Note: the PDK is modified. The flow below ran on ASAP7 with modified .lib files, in which the cells' delays, pin capacitances and power were randomly rescaled. The results are therefore not those of the original ASAP7. The other PDK files (.lef, .gds, wire RC) are unchanged.

`config.mk`:
```
export PLATFORM = asap7
export DESIGN_NAME = matrix_input_loader
export DESIGN_NICKNAME = d
export VERILOG_FILES = /design/src/rtl/matrix_input_loader.sv
export SDC_FILE = /design/constraint.sdc
export NUM_CORES = 1
export LEC_CHECK = 0
export ABC_CLOCK_PERIOD_IN_PS = 1105
export BUFFER_PORTS_ARGS = -buffer_cell BUFx4_ASAP7_75t_R
export CORE_ASPECT_RATIO = 1.25
export CORE_MARGIN = 1
export CORE_UTILIZATION = 45
export CORNER = WC
export DETAILED_ROUTE_END_ITERATION = 8
export GPL_ROUTABILITY_DRIVEN = 0
export PLACE_DENSITY = 0.73
export SLEW_MARGIN = 30
export SYNTH_ARGS = -nofsm -noshare
export SYNTH_HDL_FRONTEND = slang
export SYNTH_SLANG_ARGS = --single-unit
export WC_NLDM_LIB_FILES = /design/modified/asap7sc7p5t_AO_RVT_SS_nldm_211120.lib /design/modified/asap7sc7p5t_INVBUF_RVT_SS_nldm_220122.lib /design/modified/asap7sc7p5t_OA_RVT_SS_nldm_211120.lib /design/modified/asap7sc7p5t_SIMPLE_RVT_SS_nldm_211120.lib /design/modified/asap7sc7p5t_SEQ_RVT_SS_nldm_220123.lib
```
`constraint.sdc`:
```
# times in ps, capacitances in fF
create_clock -name clk -period 1105 [get_ports clk]
set_input_delay 221 -clock clk [delete_from_list [all_inputs] [get_ports clk]]
set_output_delay 221 -clock clk [all_outputs]
set_load 3 [all_outputs]
```
`src/rtl/matrix_input_loader.sv`:
```
// Collects an m x n matrix element-by-element into a flat DIM_MAX x DIM_MAX row-major bus; each element lands 1 cycle after its handshake.
// elem_ready is high for the whole LOAD state (no internal backpressure); start always wins over a same-cycle element.
module matrix_input_loader #(
  parameter int DIM_MAX = 5,
  parameter int ELEM_W  = 8
) (
  input  logic                              clk,
  input  logic                              reset,
  input  logic                              start,
  input  logic [2:0]                        m_in,
  input  logic [2:0]                        n_in,
  input  logic                              elem_valid,
  input  logic [ELEM_W-1:0]                 elem_data,
  output logic                              elem_ready,
  output logic [DIM_MAX*DIM_MAX*ELEM_W-1:0] matrix_out,
  output logic [2:0]                        m_out,
  output logic [2:0]                        n_out,
  output logic [2:0]                        row_idx,
  output logic [2:0]                        col_idx,
  output logic                              busy,
  output logic                              done,
  output logic                              dim_error
);

  localparam int CELLS = DIM_MAX * DIM_MAX;
  localparam int POS_W = $clog2(CELLS);

  localparam logic [1:0] S_IDLE = 2'd0;
  localparam logic [1:0] S_LOAD = 2'd1;
  localparam logic [1:0] S_DONE = 2'd2;
  localparam logic [1:0] S_ERR  = 2'd3;

  logic [1:0]       state;
  logic             dims_legal;
  logic             accept;
  logic             col_last;
  logic             row_last;
  logic [POS_W-1:0] elem_pos;

  assign dims_legal = (m_in != 3'd0) && (int'(m_in) <= DIM_MAX) &&
                      (n_in != 3'd0) && (int'(n_in) <= DIM_MAX);
  assign accept     = (state == S_LOAD) && elem_valid && !start;
  assign col_last   = (col_idx == n_out - 3'd1);
  assign row_last   = (row_idx == m_out - 3'd1);
  assign elem_pos   = POS_W'(row_idx) * POS_W'(DIM_MAX) + POS_W'(col_idx);

  assign elem_ready = (state == S_LOAD);
  assign busy       = (state == S_LOAD);
  assign done       = (state == S_DONE);
  assign dim_error  = (state == S_ERR);

  always_ff @(posedge clk) begin
    if (reset) begin
      state      <= S_IDLE;
      matrix_out <= '0;
      m_out      <= 3'd0;
      n_out      <= 3'd0;
      row_idx    <= 3'd0;
      col_idx    <= 3'd0;
    end else if (start) begin
      // Illegal dimensions leave the previous operand untouched for downstream.
      if (dims_legal) begin
        state      <= S_LOAD;
        matrix_out <= '0;
        m_out      <= m_in;
        n_out      <= n_in;
        row_idx    <= 3'd0;
        col_idx    <= 3'd0;
      end else begin
        state <= S_ERR;
      end
    end else if (accept) begin
      for (int i = 0; i < CELLS; i++) begin
        if (elem_pos == POS_W'(i))
          matrix_out[i*ELEM_W +: ELEM_W] <= elem_data;
      end
      // Indices park on the final element once the matrix is complete.
      if (col_last && row_last) begin
        state <= S_DONE;
      end else if (col_last) begin
        col_idx <= 3'd0;
        row_idx <= row_idx + 3'd1;
      end else begin
        col_idx <= col_idx + 3'd1;
      end
    end
  end

endmodule

```
`asap7_excerpts/config.mk`:
```
# Some lines of asap7/config.mk
# The design's config.mk overrides what is set with ?=.
export DONT_USE_CELLS          = *x1p*_ASAP7* *xp*_ASAP7*
export DONT_USE_CELLS          += SDF* ICG*
export MIN_ROUTING_LAYER       ?= M2
export MIN_CLK_ROUTING_LAYER   ?= M4
export MAX_ROUTING_LAYER       ?= M7
```
`asap7_excerpts/tech.lef`:
```
# Some lines of asap7/lef/asap7_tech_1x_201209.lef
LAYER M1
  TYPE ROUTING ;
  DIRECTION VERTICAL ;
  PITCH 0.036 ;
  WIDTH 0.018 ;
END M1
LAYER M2
  TYPE ROUTING ;
  DIRECTION HORIZONTAL ;
  WIDTH 0.018 ;
  PITCH 0.045 0.036 ;
END M2
LAYER M3
  TYPE ROUTING ;
  DIRECTION VERTICAL ;
  PITCH 0.036 ;
  WIDTH 0.018 ;
END M3
LAYER M4
  TYPE ROUTING ;
  DIRECTION HORIZONTAL ;
  PITCH 0.048 ;
  WIDTH 0.024 ;
END M4
LAYER M5
  TYPE ROUTING ;
  DIRECTION VERTICAL ;
  PITCH 0.048 ;
  WIDTH 0.024 ;
END M5
LAYER M6
  TYPE ROUTING ;
  DIRECTION HORIZONTAL ;
  PITCH 0.064 ;
  WIDTH 0.032 ;
END M6
LAYER M7
  TYPE ROUTING ;
  DIRECTION VERTICAL ;
  PITCH 0.064 ;
  WIDTH 0.032 ;
  TYPE ROUTING ;
  DIRECTION VERTICAL ;
END M7
# Some lines of asap7/lef/asap7sc7p5t_28_R_1x_220121a.lef
SITE asap7sc7p5t
  CLASS CORE ;
  SIZE 0.054 BY 0.270 ;
END asap7sc7p5t
```
`asap7_excerpts/setRC.tcl`:
```
# Some lines of asap7/setRC.tcl
# kohm/um and fF/um, for estimates until the routed wires are extracted.
set_layer_rc -layer M2 -resistance 4.62311E-02 -capacitance 1.84542E-01
set_layer_rc -layer M3 -resistance 3.63251E-02 -capacitance 1.53955E-01
set_layer_rc -layer M4 -resistance 2.03083E-02 -capacitance 1.89434E-01
set_layer_rc -layer M5 -resistance 1.93005E-02 -capacitance 1.71593E-01
set_layer_rc -layer M6 -resistance 1.18619E-02 -capacitance 1.76146E-01
set_layer_rc -layer M7 -resistance 1.25311E-02 -capacitance 1.47030E-01
set_wire_rc -signal -resistance 3.23151E-02 -capacitance 1.73323E-01
set_wire_rc -clock -resistance 5.13971E-02 -capacitance 1.44549E-01
```
`asap7_excerpts/modified/cells.lib`:
```
/* modified .lib (not the original values) */
/* An excerpt, not the whole library; the values are the modified ones that the flow read. Cells:
   for some kinds of gate, the type with the most total area after synthesis of the first run. It
   also covers part of the worst setup path after layout of the first run. Some of that path's arcs
   have their delay table, with only the index points near the path's slews and loads. Of an arc's
   conditions, only those that set its delay on the path are kept. The other tables are samples, cut
   to their first index points. All files have the units and conditions of the first. Other cells,
   attributes and tables are omitted. */
/* /design/modified/asap7sc7p5t_AO_RVT_SS_nldm_211120.lib (modified) */
library (asap7sc7p5t_AO_RVT_SS_nldm_211120) {
  delay_model : table_lookup;
  capacitive_load_unit (1,ff);
  leakage_power_unit : "1pW";
  time_unit : "1ps";
  voltage_unit : "1V";
  nom_voltage : 0.63;
  lu_table_template (delay_template_7x7_x1) {
    variable_1 : input_net_transition;
    variable_2 : total_output_net_capacitance;
  }
  cell (AO33x2_ASAP7_75t_R) {
    area : 0.1458;
    pin (Y) {
      direction : output;
      function : "(A1 * A2 * A3) + (B1 * B2 * B3)";
      timing () {
        related_pin : "A3";
        timing_sense : positive_unate;
        timing_type : combinational;
        when : "(A1 * A2 * B1 * B2 * !B3)";
        cell_fall (delay_template_7x7_x1) {
          index_1 ("80, 160");
          index_2 ("1.44, 2.88");
          values ( \
            "132.396, 143.048", \
            "159.579, 170.749" \
          );
        }
      }
    }
    pin (A1) {
      direction : input;
      capacitance : 0.448015;
    }
    pin (A2) {
      direction : input;
      capacitance : 0.387173;
    }
    pin (A3) {
      direction : input;
      capacitance : 0.4202;
    }
    pin (B1) {
      direction : input;
      capacitance : 0.480347;
    }
    pin (B2) {
      direction : input;
      capacitance : 0.423746;
    }
    pin (B3) {
      direction : input;
      capacitance : 0.44407;
    }
  }
  cell (AOI21x1_ASAP7_75t_R) {
    area : 0.11664;
    leakage_power () {
      value : 1736.42;
    }
    pin (Y) {
      direction : output;
      function : "(!A1 * !B) + (!A2 * !B)";
    }
    pin (A1) {
      direction : input;
      capacitance : 1.00886;
    }
    pin (A2) {
      direction : input;
      capacitance : 0.867645;
    }
    pin (B) {
      direction : input;
      capacitance : 1.04502;
    }
  }
}
/* /design/modified/asap7sc7p5t_INVBUF_RVT_SS_nldm_220122.lib (modified) */
library (asap7sc7p5t_INVBUF_RVT_SS_nldm_211120) {
  lu_table_template (delay_template_7x7_x1) {
    variable_1 : input_net_transition;
    variable_2 : total_output_net_capacitance;
  }
  power_lut_template (power_template_7x7_x1) {
    variable_1 : input_transition_time;
    variable_2 : total_output_net_capacitance;
  }
  cell (BUFx2_ASAP7_75t_R) {
    area : 0.0729;
    leakage_power () {
      value : 2036.77;
    }
    pin (Y) {
      direction : output;
      function : "A";
    }
    pin (A) {
      direction : input;
      capacitance : 0.390005;
    }
  }
  cell (BUFx3_ASAP7_75t_R) {
    area : 0.08748;
    pin (Y) {
      direction : output;
      function : "A";
      timing () {
        related_pin : "A";
        timing_sense : positive_unate;
        timing_type : combinational;
        cell_fall (delay_template_7x7_x1) {
          index_1 ("20, 40, 80, 160");
          index_2 ("1.44, 2.88, 5.76, 11.52");
          values ( \
            "28.5821, 31.8025, 37.1739, 46.6745", \
            "35.1872, 38.3831, 43.7748, 53.2715", \
            "45.2522, 48.7546, 54.3823, 64.0912", \
            "58.4526, 62.2468, 68.4145, 78.3804" \
          );
        }
      }
    }
    pin (A) {
      direction : input;
      capacitance : 0.452534;
    }
  }
  cell (INVx1_ASAP7_75t_R) {
    area : 0.04374;
    leakage_power () {
      value : 558.655;
    }
    pin (Y) {
      direction : output;
      function : "!A";
      timing () {
        related_pin : "A";
        timing_sense : negative_unate;
        timing_type : combinational;
        cell_rise (delay_template_7x7_x1) {
          index_1 ("80, 160, 320");
          index_2 ("1.44, 2.88, 5.76");
          values ( \
            "38.1616, 52.9194, 74.7708", \
            "50.7327, 71.3535, 101.994", \
            "66.9956, 94.9832, 138.139" \
          );
        }
      }
      internal_power () {
        related_pin : "A";
        rise_power (power_template_7x7_x1) {
          index_1 ("5, 10, 20");
          index_2 ("0.72, 1.44");
          values ( \
            "0.0795791, 0.0808076", \
            "0.0773042, 0.0790553", \
            "0.0746976, 0.0759082" \
          );
        }
      }
    }
    pin (A) {
      direction : input;
      capacitance : 0.648218;
    }
  }
}
/* /design/modified/asap7sc7p5t_OA_RVT_SS_nldm_211120.lib (modified) */
library (asap7sc7p5t_OA_RVT_SS_nldm_211120) {
  lu_table_template (delay_template_7x7_x1) {
    variable_1 : input_net_transition;
    variable_2 : total_output_net_capacitance;
  }
  power_lut_template (power_template_7x7_x1) {
    variable_1 : input_transition_time;
    variable_2 : total_output_net_capacitance;
  }
  cell (OAI22x1_ASAP7_75t_R) {
    area : 0.1458;
    leakage_power () {
      value : 1734.57;
    }
    pin (Y) {
      direction : output;
      function : "(!A1 * !A2) + (!B1 * !B2)";
      timing () {
        related_pin : "B1";
        timing_sense : negative_unate;
        timing_type : combinational;
        when : "(A1 * A2 * !B2)";
        cell_rise (delay_template_7x7_x1) {
          index_1 ("5, 10, 20, 40");
          index_2 ("0.72, 1.44, 2.88");
          values ( \
            "18.4242, 23.2674, 32.9007", \
            "19.8276, 24.6894, 34.3377", \
            "22.4892, 27.3487, 37.0608", \
            "27.1517, 32.5513, 42.3317" \
          );
        }
      }
      internal_power () {
        related_pin : "B2";
        when : "(!A1 * A2 * !B1)";
        rise_power (power_template_7x7_x1) {
          index_1 ("5, 10, 20");
          index_2 ("0.72, 1.44, 2.88");
          values ( \
            "0.275646, 0.27652, 0.277298", \
            "0.272285, 0.272732, 0.274626", \
            "0.269475, 0.268523, 0.271679" \
          );
        }
      }
    }
    pin (A1) {
      direction : input;
      capacitance : 0.868008;
    }
    pin (A2) {
      direction : input;
      capacitance : 0.989815;
    }
    pin (B1) {
      direction : input;
      capacitance : 0.792153;
    }
    pin (B2) {
      direction : input;
      capacitance : 0.913854;
    }
  }
}
/* /design/modified/asap7sc7p5t_SIMPLE_RVT_SS_nldm_211120.lib (modified) */
library (asap7sc7p5t_SIMPLE_RVT_SS_nldm_211120) {
  lu_table_template (delay_template_7x7_x1) {
    variable_1 : input_net_transition;
    variable_2 : total_output_net_capacitance;
  }
  cell (AND3x1_ASAP7_75t_R) {
    area : 0.08748;
    leakage_power () {
      value : 1673.66;
    }
    pin (Y) {
      direction : output;
      function : "(A * B * C)";
      timing () {
        related_pin : "A";
        timing_sense : positive_unate;
        timing_type : combinational;
        cell_rise (delay_template_7x7_x1) {
          index_1 ("5, 10, 20");
          index_2 ("0.72, 1.44");
          values ( \
            "54.3698, 64.2605", \
            "56.4221, 66.2545", \
            "61.1265, 70.9877" \
          );
        }
      }
    }
    pin (A) {
      direction : input;
      capacitance : 0.521235;
    }
    pin (B) {
      direction : input;
      capacitance : 0.485576;
    }
    pin (C) {
      direction : input;
      capacitance : 0.484826;
    }
  }
  cell (FAx1_ASAP7_75t_R) {
    area : 0.20412;
    leakage_power () {
      value : 2816.59;
    }
    pin (CON) {
      direction : output;
      function : "(!A * !B) + (!A * !CI) + (!B * !CI)";
      timing () {
        related_pin : "A";
        timing_sense : negative_unate;
        timing_type : combinational;
        when : "(!B * CI)";
        cell_fall (delay_template_7x7_x1) {
          index_1 ("80, 160, 320");
          index_2 ("0.72, 1.44, 2.88");
          values ( \
            "49.7368, 59.662, 77.6767", \
            "64.7551, 77.489, 98.9669", \
            "84.9167, 102.095, 130.783" \
          );
        }
      }
    }
    pin (SN) {
      direction : output;
      function : "(A * B * !CI) + (A * !B * CI) + (!A * B * CI) + (!A * !B * !CI)";
    }
    pin (A) {
      direction : input;
      capacitance : 1.69823;
    }
    pin (B) {
      direction : input;
      capacitance : 1.85817;
    }
    pin (CI) {
      direction : input;
      capacitance : 1.41006;
    }
  }
  cell (NAND2x1_ASAP7_75t_R) {
    area : 0.08748;
    leakage_power () {
      value : 785.323;
    }
    pin (Y) {
      direction : output;
      function : "(!A) + (!B)";
      timing () {
        related_pin : "A";
        timing_sense : negative_unate;
        timing_type : combinational;
        cell_rise (delay_template_7x7_x1) {
          index_1 ("5, 10, 20");
          index_2 ("0.72, 1.44, 2.88");
          values ( \
            "16.3039, 21.4736, 31.5953", \
            "18.0948, 23.3089, 33.4725", \
            "21.948, 27.1305, 37.2945" \
          );
        }
      }
    }
    pin (A) {
      direction : input;
      capacitance : 0.924899;
    }
    pin (B) {
      direction : input;
      capacitance : 0.924444;
    }
  }
  cell (NOR2x1_ASAP7_75t_R) {
    area : 0.08748;
    leakage_power () {
      value : 892.67;
    }
    pin (Y) {
      direction : output;
      function : "(!A * !B)";
      timing () {
        related_pin : "A";
        timing_sense : negative_unate;
        timing_type : combinational;
        cell_rise (delay_template_7x7_x1) {
          index_1 ("5, 10, 20");
          index_2 ("0.72, 1.44, 2.88");
          values ( \
            "16.1759, 21.57, 32.2405", \
            "18.0691, 23.5032, 34.2176", \
            "21.3466, 26.8213, 37.6008" \
          );
        }
      }
    }
    pin (A) {
      direction : input;
      capacitance : 0.705154;
    }
    pin (B) {
      direction : input;
      capacitance : 0.716741;
    }
  }
  cell (OR3x1_ASAP7_75t_R) {
    area : 0.08748;
    leakage_power () {
      value : 925.34;
    }
    pin (Y) {
      direction : output;
      function : "(A) + (B) + (C)";
    }
    pin (A) {
      direction : input;
      capacitance : 0.593113;
    }
    pin (B) {
      direction : input;
      capacitance : 0.551775;
    }
    pin (C) {
      direction : input;
      capacitance : 0.552338;
    }
  }
  cell (OR4x1_ASAP7_75t_R) {
    area : 0.10206;
    pin (Y) {
      direction : output;
      function : "(A) + (B) + (C) + (D)";
      timing () {
        related_pin : "A";
        timing_sense : positive_unate;
        timing_type : combinational;
        cell_rise (delay_template_7x7_x1) {
          index_1 ("160, 320");
          index_2 ("5.76, 11.52");
          values ( \
            "81.4753, 118.885", \
            "93.9809, 131.253" \
          );
        }
      }
    }
    pin (A) {
      direction : input;
      capacitance : 0.598307;
    }
    pin (B) {
      direction : input;
      capacitance : 0.55067;
    }
    pin (C) {
      direction : input;
      capacitance : 0.546321;
    }
    pin (D) {
      direction : input;
      capacitance : 0.566942;
    }
  }
  cell (XOR2x1_ASAP7_75t_R) {
    area : 0.17496;
    pin (Y) {
      direction : output;
      function : "(A * !B) + (!A * B)";
      timing () {
        related_pin : "B";
        timing_sense : positive_unate;
        timing_type : combinational;
        when : "!A";
        cell_fall (delay_template_7x7_x1) {
          index_1 ("5, 10, 20");
          index_2 ("1.44, 2.88");
          values ( \
            "65.7258, 74.5535", \
            "67.6167, 76.524", \
            "72.5888, 81.3096" \
          );
        }
      }
    }
    pin (A) {
      direction : input;
      capacitance : 1.59057;
    }
    pin (B) {
      direction : input;
      capacitance : 1.59926;
    }
  }
  cell (XOR2x2_ASAP7_75t_R) {
    area : 0.16038;
    leakage_power () {
      value : 3094.04;
    }
    pin (Y) {
      direction : output;
      function : "(A * !B) + (!A * B)";
    }
    pin (A) {
      direction : input;
      capacitance : 0.957398;
    }
    pin (B) {
      direction : input;
      capacitance : 1.01831;
    }
  }
}
/* /design/modified/asap7sc7p5t_SEQ_RVT_SS_nldm_220123.lib (modified) */
library (asap7sc7p5t_SEQ_RVT_SS_nldm_220123) {
  lu_table_template (delay_template_7x7) {
    variable_1 : input_net_transition;
    variable_2 : total_output_net_capacitance;
  }
  power_lut_template (passive_power_template_7x1) {
    variable_1 : input_transition_time;
  }
  cell (DFFHQNx1_ASAP7_75t_R) {
    area : 0.2916;
    leakage_power () {
      value : 1951.91;
    }
    pin (QN) {
      direction : output;
      function : "IQN";
      timing () {
        related_pin : "CLK";
        timing_sense : non_unate;
        timing_type : rising_edge;
        cell_fall (delay_template_7x7) {
          index_1 ("20, 40, 80");
          index_2 ("5.76, 11.52");
          values ( \
            "109.072, 138.654", \
            "115.565, 145.2", \
            "125.657, 155.302" \
          );
        }
      }
    }
    pin (CLK) {
      direction : input;
      capacitance : 0.397508;
      internal_power () {
        when : "(!D * !QN)";
        fall_power (passive_power_template_7x1) {
          index_1 ("5, 10");
          values ( \
            "0.658901, 0.655831" \
          );
        }
      }
    }
    pin (D) {
      direction : input;
      capacitance : 0.467006;
    }
    ff (IQN,IQNN) {
      clocked_on : "CLK";
      next_state : "!D";
    }
  }
}
```
Results with the modified .lib:
Word level (Yosys, flattened, before mapping)
Cells that the tools add are included.
{"block": "totals", "register_bits": 214, "latchBits": 0, "mem_bits_rw": 0, "romBits": 0, "inputBits": 18, "out_inout_bits": 216, "elab_cells": 177, "n_memories": 0}
{"block": "classes", "addsub": 5, "mul": 1, "n_div": 0, "magnitude_cmp": 2, "eq_ne": 31, "n_shift": 0, "muxes": 41, "n_bitwise": 0, "reduce_logical": 67}
{"operator": "200-bit two-way mux", "n": 3}
{"operator": "8-bit two-way mux", "n": 25}
{"operator": "3-bit AND reduction", "n": 26}
{"operator": "2-bit nonzero test", "n": 28}
{"operator": "5-bit equality test, second input constant", "n": 9}
{"operator": "5-bit by 4-bit equality test with 1-bit output, second input constant", "n": 8}
{"operator": "3-bit two-way mux", "n": 9}
{"operator": "5-bit by 3-bit equality test with 1-bit output, second input constant", "n": 4}
{"operator": "5-bit by 2-bit equality test with 1-bit output, second input constant", "n": 2}
{"operator": "2-bit two-way mux", "n": 4}
{"operator": "3-bit by 1-bit adder with 3-bit output, second input constant", "n": 2}
{"operator": "3-bit equality test", "n": 2}
{"operator": "3-bit less-or-equal comparator, second input constant", "n": 2}
{"operator": "1-bit logical AND", "n": 6}
{"operator": "3-bit nonzero test", "n": 2}
{"operator": "3-bit by 1-bit subtractor with 3-bit output, second input constant", "n": 2}
{"operator": "5-bit by 3-bit adder with 5-bit output", "n": 1}
{"operator": "5-bit by 1-bit equality test with 1-bit output, second input constant", "n": 1}
{"operator": "5-bit zero test", "n": 1}
{"operator": "3-bit by 3-bit multiplier with 5-bit output, second input constant", "n": 1}
{"operator": "2-bit equality test, second input constant", "n": 2}
{"operator": "2-bit AND reduction", "n": 2}
{"operator": "4-bit AND reduction", "n": 1}
{"operator": "2-bit by 1-bit equality test with 1-bit output, second input constant", "n": 1}
{"operator": "other kinds (3)", "n": 3}

Logic depth before layout (Yosys ltp)
Gate-level depths: netlist of the first run.
{"block": "logic_depth", "depth_word": 6, "depth_mapped": 12}

Least setup slack after synthesis of the first run
Ideal clock, no wire load.
{"block": "synth_timing", "path_type": "reg2reg", "startpoint": "register row_idx[0]", "endpoint": "register matrix_out[64]", "setup_ps": 26.1, "arrival_time_ps": 845.6, "t_required_ps": 1078.9, "setup_slack_ps": 233.4, "path_stages_with_launch": 12, "path_buffers": 4, "synth_period_minus_slack_ps": 871.6, "cell_sequence": "DFFHQNx1 -> BUFx2 -> INVx1 -> FAx1 -> BUFx12f -> XOR2x1 -> AO33x2 -> XNOR2x1 -> BUFx3 -> AND4x1 -> AO32x1 -> BUFx2"}
{"block": "synth_via", "elab_chain_cells": 5}
{"item": "start, declared", "line": "18", "source": "output logic [2:0] row_idx,"}
{"item": "start signal, assigned", "line": "82", "source": "row_idx <= row_idx + 3'd1;"}
{"item": "3-bit by 3-bit multiplier with 5-bit output", "line": "45", "source": "assign elem_pos = POS_W'(row_idx) * POS_W'(DIM_MAX) + POS_W'(col_idx);"}
{"item": "5-bit by 3-bit adder with 5-bit output", "line": "45"}
{"item": "5-bit by 4-bit equality test with 1-bit output", "line": "74", "source": "if (elem_pos == POS_W'(i))"}
{"item": "2-bit nonzero test (no source line)"}
{"item": "3-bit AND reduction (no source line)"}
{"item": "end signal, assigned by index", "line": "75", "source": "matrix_out[i*ELEM_W +: ELEM_W] <= elem_data;"}
{"item": "end, declared", "line": "15", "source": "output logic [DIM_MAX*DIM_MAX*ELEM_W-1:0] matrix_out,"}
No other way between the ends.
A chain may end at the register's enable or synchronous reset.

Final worst setup path of the first run
{"block": "layout_timing", "startpoint": "register row_idx[0]", "endpoint": "register matrix_out[2]"}
{"block": "layout_via", "elab_chain_cells": 5}
{"item": "3-bit by 3-bit multiplier with 5-bit output", "line": "45"}
{"item": "5-bit by 3-bit adder with 5-bit output", "line": "45"}
{"item": "5-bit zero test", "line": "74"}
{"item": "2-bit nonzero test (no source line)"}
{"item": "3-bit AND reduction (no source line)"}
No other way between the ends.

The excerpt's cells in the synthesized netlist of the first run
{"lib_cell": "DFFHQNx1", "n": 214, "area_um2": 62.402}
{"lib_cell": "OAI22x1", "n": 160, "area_um2": 23.328}
{"lib_cell": "INVx1", "n": 230, "area_um2": 10.060}
{"lib_cell": "BUFx2", "n": 67, "area_um2": 4.884}
{"lib_cell": "OR3x1", "n": 54, "area_um2": 4.724}
{"lib_cell": "AND3x1", "n": 51, "area_um2": 4.461}
{"lib_cell": "AOI21x1", "n": 21, "area_um2": 2.449}
{"lib_cell": "NAND2x1", "n": 23, "area_um2": 2.012}
{"lib_cell": "OR4x1", "n": 11, "area_um2": 1.123}
{"lib_cell": "XOR2x2", "n": 6, "area_um2": 0.962}
{"lib_cell": "NOR2x1", "n": 10, "area_um2": 0.875}
{"lib_cell": "FAx1", "n": 2, "area_um2": 0.408}
{"lib_cell": "BUFx3", "n": 3, "area_um2": 0.262}
{"lib_cell": "XOR2x1", "n": 1, "area_um2": 0.175}
{"lib_cell": "AO33x2", "n": 1, "area_um2": 0.146}
{"lib_cell": "other types (28)", "n": 169, "area_um2": 20.135}
{"lib_cell": "total", "n": 1023, "area_um2": 138.408}

Worst setup path after layout of the first run, arc by arc
With extracted wires. A load is pins plus wire; the timer also models wire resistance, so a delay can differ from the table's value at that load.
{"block": "layout_launch", "path_type": "reg2reg", "launch_clock_arrival_ps": 133.0}
{"lib_cell": "DFFHQNx1", "arc": "CLK to QN", "edges": "rise to fall", "wire_delay_in_ps": 0.0, "in_slew_ps": 20.5, "fanout": 11, "output_load_fF": 8.52, "cell_delay_ps": 123.1, "t_out_ps": 256.1}
{"lib_cell": "INVx1", "arc": "A to Y", "edges": "fall to rise", "wire_delay_in_ps": 0.4, "in_slew_ps": 106.3, "fanout": 4, "output_load_fF": 3.49, "cell_delay_ps": 64.2, "t_out_ps": 320.7}
{"lib_cell": "FAx1", "arc": "A to CON", "edges": "rise to fall", "wire_delay_in_ps": 0.2, "in_slew_ps": 80.9, "fanout": 1, "output_load_fF": 0.89, "cell_delay_ps": 52.2, "t_out_ps": 373.1}
{"lib_cell": "BUFx6f", "arc": "A to Y", "edges": "fall to fall", "wire_delay_in_ps": 0.0, "in_slew_ps": 60.1, "fanout": 7, "output_load_fF": 6.11, "cell_delay_ps": 42.2, "t_out_ps": 415.3}
{"lib_cell": "XOR2x1", "arc": "B to Y", "edges": "fall to fall", "wire_delay_in_ps": 0.3, "in_slew_ps": 18.6, "fanout": 3, "output_load_fF": 2.12, "cell_delay_ps": 76.0, "t_out_ps": 491.6}
{"lib_cell": "AO33x2", "arc": "A3 to Y", "edges": "fall to fall", "wire_delay_in_ps": 0.1, "in_slew_ps": 101.2, "fanout": 2, "output_load_fF": 2.78, "cell_delay_ps": 149.5, "t_out_ps": 641.2}
{"lib_cell": "XOR2x2", "arc": "B to Y", "edges": "fall to rise", "wire_delay_in_ps": 0.3, "in_slew_ps": 52.2, "fanout": 13, "output_load_fF": 15.50, "cell_delay_ps": 195.4, "t_out_ps": 836.9}
{"lib_cell": "OR4x1", "arc": "A to Y", "edges": "rise to rise", "wire_delay_in_ps": 2.5, "in_slew_ps": 217.2, "fanout": 9, "output_load_fF": 10.33, "cell_delay_ps": 114.9, "t_out_ps": 954.3}
{"lib_cell": "AOI21x1", "arc": "A2 to Y", "edges": "rise to fall", "wire_delay_in_ps": 1.1, "in_slew_ps": 161.1, "fanout": 2, "output_load_fF": 1.31, "cell_delay_ps": 60.9, "t_out_ps": 1016.2}
{"lib_cell": "BUFx3", "arc": "A to Y", "edges": "fall to fall", "wire_delay_in_ps": 0.1, "in_slew_ps": 78.2, "fanout": 4, "output_load_fF": 3.54, "cell_delay_ps": 49.5, "t_out_ps": 1065.8}
{"lib_cell": "BUFx3", "arc": "A to Y", "edges": "fall to fall", "wire_delay_in_ps": 0.1, "in_slew_ps": 21.0, "fanout": 4, "output_load_fF": 3.71, "cell_delay_ps": 33.6, "t_out_ps": 1099.4}
{"lib_cell": "OAI22x1", "arc": "B1 to Y", "edges": "fall to rise", "wire_delay_in_ps": 0.3, "in_slew_ps": 19.3, "fanout": 1, "output_load_fF": 0.86, "cell_delay_ps": 23.2, "t_out_ps": 1122.9}
{"block": "layout_path_end", "arrival_time_ps": 1123.0, "t_required_ps": 1209.3, "setup_slack_ps": 86.2}

Results with the modified .lib:
==> implementation parameters, run 1 <==
Parameter                              Value

Status
  Run status ... finished, final reports clean

Yosys
  Register bit count reported by yosys ... 214
  Distinct cell type count after synthesis ... 43
  Most frequently used flop master after synthesis ... DFFHQNx1_ASAP7_75t_R
  Yosys warning total ... 1
  Post-synth net total ... 1043
  Post-synthesis sequential area ratio ... between 40% and 50%
  Post-synthesis instance area ... 138.4 sq um
  Share of synthesized registers carrying an async set or reset ... 0%
  Syn_area_per_cell ... 0.1353 sq um
  Post-synthesis instance total ... 1023

Route
  Routed wire per std cell ... 2.447 um
  Detailed-route DRC error count ... 0
  Post-route M2 wirelength ... 1.249 mm
  Via count normalized by instance count ... ~7.3
  Via count ... 10200
  Amount of wire on M4 after detailed routing ... 299 um
  Routed wire length ... 3.435 mm
  First-pass DRT Iterations ... 4
  Detailed-routed wire length on M3 ... 1.742 mm
  Antenna viol nets, final ... 0
  Iteration-0 DRC count of the detailed router ... 238

Setup path
  Crit-path most repeated cell ... BUFx3_ASAP7_75t_R
  Startpoint of the worst setup timing path ... row_idx[0]
  Cell count along the critical path ... 11
  Worst path required time ... 1209 ps
  Launching point of the worst reg2reg path ... row_idx[0]
  Critical Path Source Type ... flip-flop
  Critical register-to-register path endpoint ... matrix_out[2]
  Reg-to-reg setup timing slack ... 86 ps
  Count of buffering cells on the critical path with inverters included ... 4
  Worst Setup EP ... matrix_out[2]
  Highest-delay cell along the critical path ... XOR2x2_ASAP7_75t_R
  Number of cells on the worst reg-to-reg path ... 11
  Critical Path AT ... approximately 1100 ps
  Critical path peak fanout ... 13
  Setup CP Type ... reg2reg
  Largest delay contributor family on the critical path ... XOR/XNOR gates
  Category of the worst setup path capture point ... flip-flop
  Max incr delay on CP ... between 150 and 200 ps
  Cells traversed along the worst timing path ... INVx1 -> FAx1 -> BUFx6f -> XOR2x1 -> AO33x2 -> XOR2x2 -> OR4x1 -> AOI21x1 -> BUFx3 -> BUFx3 -> OAI22x1

Final layout
  Reg area ... 62.40 sq um
  Area occupied by multi-input gates ... 58.54 sq um
  Filler cells ... about 1600
  Share of final-layout standard cells stronger than drive strength 1 ... between 30 and 40%
  Final-stage net count ... approximately 1300
  P&R area growth vs syn ... 23.15%
  Total inserted antenna cells ... 0
  Final std cells w/o fill ... 1404

Global route
  Total gr overflow ... 0
  Pin count of the biggest net entering global routing ... 64
  Total global routing track utilization ... 10.55%
  Vias in the first global route ... 9243
  First-pass GRT wire length ... slightly above 5 mm

Timing
  Transition time at the pin with the least slew margin ... 217.7 ps
  Slew Limit Headroom ... 31.96%
  Setup repair after global routing missed its margin ... no
  Sum of negative setup slack ... 0 ps
  Final Hold Viols ... 0
  Final-report setup violation count ... 0
  F_max ... approximately 0.98 GHz
  Post-route minimum period ... 1019 ps
  Worst clock skew on the final layout ... 11.84 ps
  Portion of the clock cycle consumed by the worst path in the final layout ... 92.20%
  Fin. max-slew vios ... 0

Place
  IO buf count ... around 230
  Half-perimeter wire length after placement ... between 2 and 2.5 mm
  Cells after DPL ... approximately 1300

Floorplan
  Standard-cell rows ... 72
  Initial core utilization ... 45.46%
  DIE HEIGHT ... between 20 and 25 um
  Core area ... 304.4 sq um
  Total die area ... 382.2 sq um
  Number of primary I/O pins ... 234
  Horizontal extent of the die ... 17.69 um

CTS
  Hold buffers post-CTS ... 0
  Total clock buffers created by CTS ... 29
  Clock network latency to the later pin of the worst-skew pair ... 133 ps
  Number of setup buffers added after CTS ... 0
  Maximum clock insertion buffer count ... 3
  Sinks on the clock net ... around 210
  Clock transition at the registers of the reported paths ... 20 ps
  TritonCTS clock tree ... built
  Number of H-tree levels ... 1
  Post-CTS resize count ... 0
  Buffer type at the clock tree root ... BUFx4_ASAP7_75t_R

Hold path
  Type of the tightest min-delay check ... reg2reg

Power and ir drop
  Lkg Pwr ... 2451 nW
  Cell Pwr Density ... 2657 nW/um^2
  Maximum resistive drop on vdd ... 1.204 mV
  Power, Total ... roughly 0.45 mW

Flow run
  Number of max-cap violations ... 0
sequential cells by signal, summed over array words and instances (netlist names):
register / cells
col_idx: 3
row_idx: 3
state: 2
n_out: 3
matrix_out: 200
m_out: 3
placed cells by master, fill, tap and decap left out, drive strengths merged, types with 3 or more instances in the layout:
| master | n |
|---|---|
| AOI21 | 21 |
| OR3 | 54 |
| INV | 237 |
| AO221 | 3 |
| OR2 | 4 |
| AO32 | 7 |
| DFFHQN | 214 |
| OAI22 | 160 |
| NAND2 | 26 |
| NOR2 | 10 |
| AND5 | 3 |
| OR4 | 11 |
| OA211 | 40 |
| BUF | 316 |
| AO21 | 16 |
| AND2 | 43 |
| XNOR2 | 5 |
| AOI221 | 6 |
| AND3 | 51 |
| XOR2 | 7 |
| AND4 | 4 |
power by group:
part	total, mW	internal [mW]	switching [mW]
Sequential	0.269	0.267	0.00142
Clock	0.153	0.0936	0.0592
Combinational	0.0313	0.0103	0.0190
Total	0.453	0.371	0.0796
cell type report:
cell class,instances,area share (%)
Tap cell,144,2.463
Clock inverter,6,0.2309
Timing Repair Buffer,268,16.35
Multi-Input combinational cell,493,34.34
Sequential cell,214,36.61
Clock buffer,48,4.072
Inverter,231,5.936
per-layer routing:
layer	vias to the layer above	share of wire [%]	global-route usage [%]
M1	3866	-	-
M2	5510	36	22.73
M3	659	51	22.71
M4	169	8.7	2.852
M5	0	4.2	2.814
M6	0	0	0
M7	-	0	0
worst min path at each step:
stage	start	to	slack [ps]	cells after the start
after global routing	matrix_out[13]	matrix_out[13]	76	1
after CTS	matrix_out[193]	matrix_out[193]	74	1
final	matrix_out[9]	matrix_out[9]	74	1
after detailed placement	matrix_out[193]	matrix_out[193]	74	1
after global placement	matrix_out[11]	matrix_out[11]	74	1
after floorplan	matrix_out[39]	matrix_out[39]	71	1
synth_stat cells (4+ instances only):
library cell / instances / area [sq um]
OR4x1_ASAP7_75t_R: 11 / 1.123
AND4x1_ASAP7_75t_R: 4 / 0.4082
OA211x2_ASAP7_75t_R: 40 / 4.666
AOI221x1_ASAP7_75t_R: 6 / 1.225
OAI22x1_ASAP7_75t_R: 160 / 23.33
OR2x2_ASAP7_75t_R: 4 / 0.3499
AO32x1_ASAP7_75t_R: 7 / 0.8165
AND2x2_ASAP7_75t_R: 43 / 3.762
XNOR2x2_ASAP7_75t_R: 4 / 0.6415
AO21x1_ASAP7_75t_R: 16 / 1.400
XOR2x2_ASAP7_75t_R: 6 / 0.9623
NOR2x1_ASAP7_75t_R: 10 / 0.8748
AOI21x1_ASAP7_75t_R: 21 / 2.449
NAND2x1_ASAP7_75t_R: 23 / 2.012
OR3x1_ASAP7_75t_R: 54 / 4.724
INVx1_ASAP7_75t_R: 230 / 10.06
BUFx6f_ASAP7_75t_R: 12 / 1.750
BUFx2_ASAP7_75t_R: 67 / 4.884
DFFHQNx1_ASAP7_75t_R: 214 / 62.40
AND3x1_ASAP7_75t_R: 51 / 4.461
cells by family (layout without fill, tap and decap cells):
logic type | Yosys count | count (layout) | share of synthesized area, %
xor gates and xnor gates | 12 | 12 | 1.412
DFF | 214 | 214 | 45.09
buffers and inverters | 316 | 553 | 12.64
adders and majority gates | 2 | 2 | 0.2950
and+or+nand+nor | 210 | 210 | 13.77
AOI/OAI and AO/OA | 269 | 269 | 26.80
worst reg2reg max path: cells and delay by family (launching register included):
kind | cells | stage delay, ps
xor+xnor | 2 | 272
compound gates | 3 | 235
buf+inv | 4 | 190
flops | 1 | 123
simple gates | 1 | 117
fa+ha+maj | 1 | 52
per-stage QoR:
stage	utilization (%)	instance area, sq um	setup slack, ps	hold slack (ps)
floorplan	-	138.4	233.4	71.36
global placement	53.05	161.5	112.4	74.07
finish	55.99	170.5	86.23	73.55
detailed placement	53.24	162.1	98.58	74.14
global route	55.99	170.5	55.05	75.61
CTS	55.65	169.4	82.04	74.41
No activity file was read; power rests on OpenSTA's default activity.
==> run 2, diff against run 1 <==
--- a/config.mk
+++ b/config.mk
@@ -7,7 +7,6 @@
 export LEC_CHECK = 0
 export ABC_CLOCK_PERIOD_IN_PS = 1105
 export BUFFER_PORTS_ARGS = -buffer_cell BUFx4_ASAP7_75t_R
-export CORE_ASPECT_RATIO = 1.25
 export CORE_MARGIN = 1
 export CORE_UTILIZATION = 45
 export CORNER = WC
@@ -18,4 +17,5 @@
 export SYNTH_ARGS = -nofsm -noshare
 export SYNTH_HDL_FRONTEND = slang
 export SYNTH_SLANG_ARGS = --single-unit
+export TNS_END_PERCENT = 1
 export WC_NLDM_LIB_FILES = /design/modified/asap7sc7p5t_AO_RVT_SS_nldm_211120.lib /design/modified/asap7sc7p5t_INVBUF_RVT_SS_nldm_220122.lib /design/modified/asap7sc7p5t_OA_RVT_SS_nldm_211120.lib /design/modified/asap7sc7p5t_SIMPLE_RVT_SS_nldm_211120.lib /design/modified/asap7sc7p5t_SEQ_RVT_SS_nldm_220123.lib
Results with the modified .lib:
==> run 2 against run 1 <==
Sequential cell count did not move. Combinational power is 3% lower. Cell count down 1.3%. Sequential power about the same. Largest power group unchanged. Largest cell class unchanged.
==> implementation parameters, run 2 (synthesized netlist as in run 1, its figures left out) <==
Parameter                              Value

Setup path
  Category of the worst setup path capture point ... flip-flop
  Count of buffering cells on the critical path with inverters included ... 2 (-2)
  Setup CP Type ... reg2reg
  Number of cells on the worst reg-to-reg path ... 9 (-2)
  Critical path peak fanout ... 13 (unchanged)
  Cell count along the critical path ... 9 (-2)
  Max incr delay on CP ... 190 ps (-6 ps)
  Worst path required time ... 1203 ps (-7 ps)
  Largest delay contributor family on the critical path ... compound AO/OA/AOI/OAI gates
  Critical Path Source Type ... flip-flop
  Highest-delay cell along the critical path ... XOR2x2_ASAP7_75t_R
  Cells traversed along the worst timing path ... INVx1 -> FAx1 -> BUFx3 -> XOR2x1 -> AO33x2 -> XOR2x2 -> OR4x1 -> AOI21x1 -> OAI22x1
  Critical Path AT ... 1130 ps (+7 ps)

Floorplan
  Standard-cell rows ... 64 (-11%)
  DIE HEIGHT ... 19.54 um (-9.6%)
  Number of primary I/O pins ... 234 (unchanged)
  Core area ... 302.3 sq um (-0.69%)
  Horizontal extent of the die ... 19.54 um (+10%)
  Total die area ... 381.7 sq um (-0.12%)
  Initial core utilization ... 45.78% (+0.32 points)

CTS
  Buffer type at the clock tree root ... BUFx4_ASAP7_75t_R
  Maximum clock insertion buffer count ... 3 (unchanged)
  Clock network latency to the later pin of the worst-skew pair ... 130 ps (-3 ps)
  TritonCTS clock tree ... built
  Clock transition at the registers of the reported paths ... 20 ps (about the same)
  Sinks on the clock net ... 214 (unchanged)
  Hold buffers post-CTS ... 0 (unchanged)
  Number of H-tree levels ... 1 (unchanged)
  Total clock buffers created by CTS ... 31 (+6.9%)
  Post-CTS resize count ... 0 (unchanged)
  Number of setup buffers added after CTS ... 0 (unchanged)

Route
  Post-route M2 wirelength ... 1.286 mm (+3.0%)
  Routed wire length ... 3.382 mm (-1.5%)
  Via count ... 10260 (+0.51%)
  Routed wire per std cell ... 2.440 um (-0.26%)
  Detailed-route DRC error count ... 0 (unchanged)
  First-pass DRT Iterations ... 4 (unchanged)
  Iteration-0 DRC count of the detailed router ... 288 (+21%)
  Amount of wire on M4 after detailed routing ... 383 um (+28%)
  Via count normalized by instance count ... 7.400 (+1.8%)
  Antenna viol nets, final ... 0 (unchanged)
  Detailed-routed wire length on M3 ... 1.572 mm (-9.8%)

Timing
  Final Hold Viols ... 0 (unchanged)
  Portion of the clock cycle consumed by the worst path in the final layout ... 93.45% (+1.3 points)
  Worst hold margin ... 73.53 ps (-0.02630 ps)
  Transition time at the pin with the least slew margin ... 217.1 ps (-0.6059 ps)
  Fin. max-slew vios ... 0 (unchanged)
  Sum of negative setup slack ... 0 ps (unchanged)
  Post-route minimum period ... 1033 ps (+13.83 ps)
  Smallest setup slack after layout ... 72.40 ps (-13.83 ps)
  F_max ... 0.9684 GHz (-1.3%)
  Slew Limit Headroom ... 32.14% (+0.19 points)
  Worst clock skew on the final layout ... 8.789 ps (-3.048 ps)
  Setup repair after global routing missed its margin ... no
  Final-report setup violation count ... 0 (unchanged)

Place
  Setup Slack @ Placement ... 83.76 ps (-14.82 ps)
  IO buf count ... 233 (unchanged)
  Half-perimeter wire length after placement ... 2.412 mm (-1.3%)

Global route
  Vias in the first global route ... 9193 (-0.54%)
  Pin count of the biggest net entering global routing ... 60 (-6.3%)
  Total gr overflow ... 0 (unchanged)
  Total global routing track utilization ... 10.38% (-0.18 points)
  First-pass GRT wire length ... 5.108 mm (-0.80%)

Final layout
  Total inserted antenna cells ... 0 (unchanged)
  Leading cell types in the layout, fill and taps excluded ... BUFx4_ASAP7_75t_R (253), INVx1_ASAP7_75t_R (230), DFFHQNx1_ASAP7_75t_R (214)
  Final-stage net count ... 1254 (-0.24%)
  P&R area growth vs syn ... 22.82%
  Most flops, register ... matrix_out
  Filler cells ... 1496 (-4.0%)
  Largest register FFs ... 200 (unchanged)
  Most common library cell in the layout ignoring fill and taps ... BUFx4_ASAP7_75t_R
  Share of final-layout standard cells stronger than drive strength 1 ... 34.50% (-0.10 points)
  Post-layout utilization of the core ... 56.23% (+0.23 points)

Hold path
  Type of the tightest min-delay check ... reg2reg
  Cells on Worst Hold Path ... 1 (unchanged)

Power and ir drop
  Maximum resistive drop on vdd ... 0.9047 mV (-25%)
  Lkg Pwr ... 2454 nW (+0.12%)
  Power, Total ... 0.4625 mW (+2.1%)
  Cell Pwr Density ... 2721 nW/um^2 (+2.4%)

Flow run
  Number of max-cap violations ... 0 (unchanged)

Status
  Run status ... finished, final reports clean
==> run 2: routing by layer <==
layer	share of wire, %	global-route usage, %
M6	0	0
M4	11	3.450
M2	38	24.56
M5	4.1	2.572
M7	0	0
M3	46	20.09
==> run 2: cell type report <==
class	count	area [sq um]	area share [%]
flip-flops and latches	214	62.40	36.71
multi-input cells	493	58.54	34.44
repair buffers	263	27.29	16.06
inverters	231	10.12	5.952
clock buffers	53	7.669	4.512
well taps	128	3.732	2.196
clock inverters	4	0.2333	0.1372
==> run 2: worst paths after layout <==
kind | start | endpoint | slack, ps
worst max-delay path | row_idx[2] | matrix_out[87] | 72
worst min-delay path | matrix_out[156] | matrix_out[156] | 74
worst max register to register | row_idx[2] | matrix_out[87] | 72
worst min register to register | matrix_out[156] | matrix_out[156] | 74
==> run 2: through the flow <==
stage | area [sq um] | instances
global placement | 160.9 | 1315
finish | 170.0 | 1386
CTS | 169.5 | 1380
global route | 170.0 | 1386
floorplan | 138.4 | 1023
detailed placement | 161.6 | 1323
==> run 2: power by group <==
group | internal [mW] | switching, mW | total (mW)
Clock | 0.104 | 0.0592 | 0.163
Sequential | 0.267 | 0.00142 | 0.269
Combinational | 0.00963 | 0.0188 | 0.0304
Total | 0.381 | 0.0794 | 0.462
==> run 2: worst reg2reg max path, delay by kind of cell, from the launching register on <==
| kind | cells | stage delay [ps] |
|---|---|---|
| AO/OA/AOI/OAI | 3 | 321 |
| XOR/XNOR | 2 | 266 |
| AND/OR/NAND/NOR | 1 | 116 |
| flip-flops | 1 | 111 |
| buffers and inverters | 2 | 107 |
| adder cells (fa/ha/maj) | 1 | 79 |
